### src/rtl/imem_dmem_arbiter.sv
// -----------------------------------------------------------------------------
// imem_dmem_arbiter
//
// Shares one single-ported unified memory between the fetch stage
// (instruction port) and the memory stage (data port) of a 5-stage core.
// Each memory transaction is a req/ack handshake bounded by a wait-state
// timeout. Data requests normally win arbitration, but a fetch that has
// watched STARVE_LIMIT consecutive data grants is forced through next.
//
// Ports:
//   clk, reset          clock; synchronous active-low reset
//   if_req/if_addr      fetch request and PC (held until if_valid)
//   if_rdata/if_valid   fetched word (registered) and its one-cycle pulse
//   if_stall            fetch stall to the hazard unit (combinational)
//   d_req/d_we/d_addr/d_wdata/d_be
//                       data request and payload (held until d_valid)
//   d_rdata/d_valid     load data (registered) and its one-cycle pulse
//   d_stall             data stall to the hazard unit (combinational)
//   mem_req/mem_we/mem_addr/mem_wdata/mem_be
//                       registered memory request, stable for a transaction
//   mem_rdata/mem_ack   memory read data and completion
//   err                 one-cycle pulse when a transaction times out
// -----------------------------------------------------------------------------
module imem_dmem_arbiter #(
    parameter int STARVE_LIMIT = 4,
    parameter int TIMEOUT      = 16
) (
    input  logic        clk,
    input  logic        reset,
    input  logic        if_req,
    input  logic [31:0] if_addr,
    output logic [31:0] if_rdata,
    output logic        if_valid,
    output logic        if_stall,
    input  logic        d_req,
    input  logic        d_we,
    input  logic [31:0] d_addr,
    input  logic [31:0] d_wdata,
    input  logic [3:0]  d_be,
    output logic [31:0] d_rdata,
    output logic        d_valid,
    output logic        d_stall,
    output logic        mem_req,
    output logic        mem_we,
    output logic [31:0] mem_addr,
    output logic [31:0] mem_wdata,
    output logic [3:0]  mem_be,
    input  logic [31:0] mem_rdata,
    input  logic        mem_ack,
    output logic        err
);

    typedef enum logic [1:0] {
        IDLE  = 2'd0,
        GNT_I = 2'd1,
        GNT_D = 2'd2
    } state_t;

    localparam logic [3:0]  STARVE_MAX  = 4'(STARVE_LIMIT);
    localparam logic [7:0]  WAIT_LAST   = 8'(TIMEOUT - 1);
    localparam logic [31:0] NOP_INSN    = 32'h0000_0013;

    state_t      state_r;
    logic [3:0]  starve_cnt_r;
    logic [7:0]  wait_cnt_r;
    logic        data_wins_s;
    logic        timed_out_s;

    // Data wins unless the waiting fetch has already been passed over too often.
    assign data_wins_s = d_req & ~(if_req & (starve_cnt_r == STARVE_MAX));
    // Abort on the last allowed wait cycle if the memory still has not answered.
    assign timed_out_s = ~mem_ack & (wait_cnt_r == WAIT_LAST);

    // Stalls reach the hazard unit in the same cycle, so they stay combinational.
    assign if_stall = if_req & ~if_valid;
    assign d_stall  = d_req  & ~d_valid;

    // Arbitration FSM with all memory-side and port-side outputs registered.
    always_ff @(posedge clk) begin
        if (!reset) begin
            state_r      <= IDLE;
            starve_cnt_r <= 4'd0;
            wait_cnt_r   <= 8'd0;
            mem_req      <= 1'b0;
            mem_we       <= 1'b0;
            mem_addr     <= 32'd0;
            mem_wdata    <= 32'd0;
            mem_be       <= 4'd0;
            if_rdata     <= 32'd0;
            if_valid     <= 1'b0;
            d_rdata      <= 32'd0;
            d_valid      <= 1'b0;
            err          <= 1'b0;
        end else begin
            // Pulses last exactly one cycle unless re-asserted below.
            if_valid <= 1'b0;
            d_valid  <= 1'b0;
            err      <= 1'b0;
            case (state_r)
                IDLE: begin
                    wait_cnt_r <= 8'd0;
                    if (data_wins_s) begin
                        state_r   <= GNT_D;
                        mem_req   <= 1'b1;
                        mem_we    <= d_we;
                        mem_addr  <= d_addr;
                        mem_wdata <= d_wdata;
                        mem_be    <= d_we ? d_be : 4'hF;
                        // Only a fetch actually left waiting counts toward starvation.
                        if (if_req) begin
                            if (starve_cnt_r != STARVE_MAX) begin
                                starve_cnt_r <= starve_cnt_r + 4'd1;
                            end else begin
                                starve_cnt_r <= starve_cnt_r;
                            end
                        end else begin
                            starve_cnt_r <= 4'd0;
                        end
                    end else if (if_req) begin
                        state_r      <= GNT_I;
                        mem_req      <= 1'b1;
                        mem_we       <= 1'b0;
                        mem_addr     <= if_addr;
                        mem_wdata    <= 32'd0;
                        mem_be       <= 4'hF;
                        starve_cnt_r <= 4'd0;
                    end else begin
                        state_r      <= IDLE;
                        starve_cnt_r <= 4'd0;
                    end
                end
                GNT_I: begin
                    if (mem_ack || timed_out_s) begin
                        state_r    <= IDLE;
                        mem_req    <= 1'b0;
                        wait_cnt_r <= 8'd0;
                        // A flushed fetch still lands in if_rdata, but is not announced.
                        if_valid   <= if_req;
                        err        <= timed_out_s;
                        if_rdata   <= mem_ack ? mem_rdata : NOP_INSN;
                    end else begin
                        wait_cnt_r <= wait_cnt_r + 8'd1;
                    end
                end
                GNT_D: begin
                    if (mem_ack || timed_out_s) begin
                        state_r    <= IDLE;
                        mem_req    <= 1'b0;
                        wait_cnt_r <= 8'd0;
                        d_valid    <= d_req;
                        err        <= timed_out_s;
                        // A completed store returns nothing; an aborted access reads as zero.
                        if (timed_out_s) begin
                            d_rdata <= 32'd0;
                        end else if (!mem_we) begin
                            d_rdata <= mem_rdata;
                        end else begin
                            d_rdata <= d_rdata;
                        end
                    end else begin
                        wait_cnt_r <= wait_cnt_r + 8'd1;
                    end
                end
                default: begin
                    state_r <= IDLE;
                    mem_req <= 1'b0;
                end
            endcase
        end
    end

endmodule

### config.mk
export PLATFORM = ihp-sg13g2
export DESIGN_NAME = imem_dmem_arbiter
export DESIGN_NICKNAME = d
export VERILOG_FILES = /design/src/rtl/imem_dmem_arbiter.sv
export SDC_FILE = /design/constraint.sdc
export NUM_CORES = 1
export LEC_CHECK = 0
export ABC_CLOCK_PERIOD_IN_PS = 1800
export BUFFER_PORTS_ARGS = -buffer_cell sg13g2_buf_4
export CELL_PAD_IN_SITES_DETAIL_PLACEMENT = 1
export CELL_PAD_IN_SITES_GLOBAL_PLACEMENT = 1
export CORE_ASPECT_RATIO = 0.7
export CORE_MARGIN = 25
export CORE_UTILIZATION = 36
export DETAILED_ROUTE_END_ITERATION = 6
export PLACE_DENSITY = 0.78
export SYNTH_ARGS = -nofsm -noshare
export SYNTH_HDL_FRONTEND = slang
export SYNTH_SLANG_ARGS = --single-unit
### constraint.sdc
create_clock -name clk -period 1.8 [get_ports clk]
set_input_delay 0.27 -clock clk [delete_from_list [all_inputs] [get_ports clk]]
set_output_delay 0.27 -clock clk [all_outputs]
set_load 0.03 [all_outputs]
==> metrics.yaml <==
power_and_ir_drop:
  p_sw_w: 0.001858
  p_clk_share_pct: 39.6
  comb_power_share_pct: 10.7
  swShare_pct: 19.11
  vdd_ir_drop_max_uv: 9703
  p_int_w: 0.007863
  pwr_density_cell_nw_per_um2: 484.9
  leakage_nw: 1050
  p_seq_share_pct: 49.7
worst_setup_path:
  worst-path-max-fanout: 8
  cpMaxStageDelayCell: "and2_1"
  worst_setup_path_end_kind: "flip-flop"
  worstSetupPathType: "flip-flop to flip-flop"
  arrival_ps: 1720
  cp_cell_sequence: "nor2_1, and2_1, buf_8, buf_8, buf_1, nand4_1, a21oi_1"
  cp_data_required_time_ps: 2040
  critPathMostFrequentCell: "buf_8"
  cp-start-kind: "flip-flop"
  path_delay_family: "simple AND/OR/NAND/NOR gates"
  critPathBufInv: 3
  max_stage_delay_ps: 260
clocking:
  cts-root-buf: "buf_8"
  clkTransAtPathRegs_ps: 30
  clockBufferDepth: 3
  cts_buffers: 49
  htree_num_levels: 5
  cts_tree: "done"
  cts-resized-gates: 0
  cts_setup_buffers: 0
  cts.hold.buffers_added: 0
  clock_latency_ps: 370
  cts_sinks: 151
global_routing:
  grt_max_degree: 17
  antenna_found_initial: 0
  grt_use_total_pct: 8.832
  first_global_vias: 7952
  grt_overflow: 0
  grt_first_pass_wirelength_um: 59410
sta:
  hold_viol: 0
  drv_fanout: 1
  fin_skew_ps: 8.569
  min_period_ps: 1488
  fin_crit_sh_pct: 82.68
  rsz0062_at_grt: "false"
  setup_viol: 0
  fmax_ghz: 0.6719
  maxSlewViolCount: 0
  tns_ps: 0
  tightest_slew_ps: 410.9
  relSlewSlack_pct: 83.61
routing:
  drc: 0
  vias: 7170
  post_drt_wl_per_cell_um: 30.31
  routed_via_density: 5.452
  wl_um: 39860
  drt_first_pass_iters: 5
  drt_iter0_drc: 366
  final_antenna_net_count: 0
place:
  gp_congestion: 0.5696
  dp.cells: 1257
  dp_hpwl_um: 32670
  port_buffers: 276
logic_synthesis:
  synth-seq-area-share_pct: 55.39
  synthDistinctLibCells: 35
  yosys_warnings: 1
  synth_ff_type: "dfrbpq_1"
  syn_area_um2: 13360
  syn_inst: 798
  yosysTopAreaCell: "dfrbpq_1"
  post-synth-top-count-cell: "dfrbpq_1"
  synth_top_area_share_pct: 55.39
  ys_top_cells_by_area: "dfrbpq_1, a21oi_1, nand2_1, o21ai_1, nand3b_1"
  synth_seq_cells: 151
  synthTopCellsByCount: "dfrbpq_1, nand2_1, a21oi_1, o21ai_1, inv_1"
  postSynthAreaPerCell_um2: 16.74
worst_hold_path:
  hold_class: "primary input to flip-flop"
final_layout:
  final_cells: 1315
  finalNetCount: 1446
  num_antenna_cells: 0
  syn_to_final_growth_pct: 50.13
  drive_above_1_share_pct: 26.46
floorplanning:
  die_x_um: 280.2
  start_util_pct: 36.67
  ios: 277
  die_area_um2: 59170
  core-area_um2: 36430
  fp.dieH_um: 211.2
  row_count: 42
  tapCellCount: 0
flow_run:
  max_cap_violations: 0
outcome:
  failed_checks: "fanout limit"
  outcome: "finished, violations left"
## worst paths after layout
path | start | endpoint | slack (ps) | cells past startpoint
setup reg to reg | state_r[1] | mem_wdata[25] | 310 | 7
hold reg to reg | if_rdata[1] | if_rdata[1] | 290 | 2
hold / removal | mem_rdata[10] | if_rdata[10] | 70 | 3
setup / recovery | state_r[1] | mem_wdata[25] | 310 | 7
## sequential cells by signal (all words and copies together) (netlist names)
signal        flops
d_rdata          32
d_valid           1
err               1
if_rdata         32
if_valid          1
mem_addr         32
mem_be            4
mem_req           1
mem_wdata        32
mem_we            1
starve_cnt_r      4
state_r           2
wait_cnt_r        8
## power by group through the flow
stage          Combinational, W  Sequential (W)  Clock (W)
3_3_place_gp            0.00102         0.00486          0
6_report                0.00104         0.00483    0.00385
3_5_place_dp            0.00104         0.00487          0
2_1_floorplan          0.000391         0.00499          0
5_1_grt                 0.00113         0.00484    0.00405
4_1_cts                 0.00104         0.00483    0.00390
## metal layers
metal	vias to the layer above	wire [µm]	GRT usage, %	share of wire, %
Metal5	-	3	0	0.0075
Metal1	3767	-	-	-
Metal4	2	333	0.02887	0.84
Metal3	74	17580	14.33	44
Metal2	3327	21940	21.66	55
## cell usage in the layout, fill, tap and decap left out, types with 2 or more instances in the layout
master,n
a21o_2,2
a21oi_1,115
a221oi_1,3
and2_1,2
and4_1,6
buf_1,97
buf_16,16
buf_2,9
buf_4,278
buf_8,36
dfrbpq_1,151
inv_1,50
nand2_1,138
nand2_2,2
nand2b_1,4
nand3_1,4
nand3b_1,34
nand4_1,38
nor2_1,14
nor2b_1,7
nor3_1,34
nor4_1,35
o21ai_1,73
or2_1,2
tiehi,151
xor2_1,5
## through the flow
stage	cell area [µm²]	setup slack (ps)	hold slack, ps	utilization, %	power (W)
finish	20050	311.7	66.38	55.05	0.009723
global placement	18480	387.1	282.3	50.72	0.005882
global route	20050	178.8	39.84	55.05	0.01003
CTS	20050	296.1	39.48	55.05	0.009774
floorplan	14440	686.2	284.2	-	0.005385
detailed placement	18500	262.7	284.4	50.78	0.005905
## cells by family after synthesis
kind of cell	after synthesis	synth area share (%)
flip-flops	151	55.39
XOR/XNOR	6	0.6521
other	1	0.05434
AO/OA/AOI/OAI	195	13.49
buffers and inverters	120	8.002
AND/OR/NAND/NOR	325	22.42
## worst register-to-register path: stages (launching register included)
cell and delay [ps]:
dfrbpq_1 230, nor2_1 210, and2_1 260, buf_8 150, buf_8 80, buf_1 170, nand4_1 160, a21oi_1 100
## cell type report
cell class                 instances  area [µm²]
tie                              151        1096
sequential                       151        7397
clock inverter                     9       48.99
fill                            2442       16380
inverter                          42       230.4
multi-input combinational        526        4883
timing repair buffer             387        4892
clock buffer                      49        1504
No activity file was read; power rests on OpenSTA's default activity.
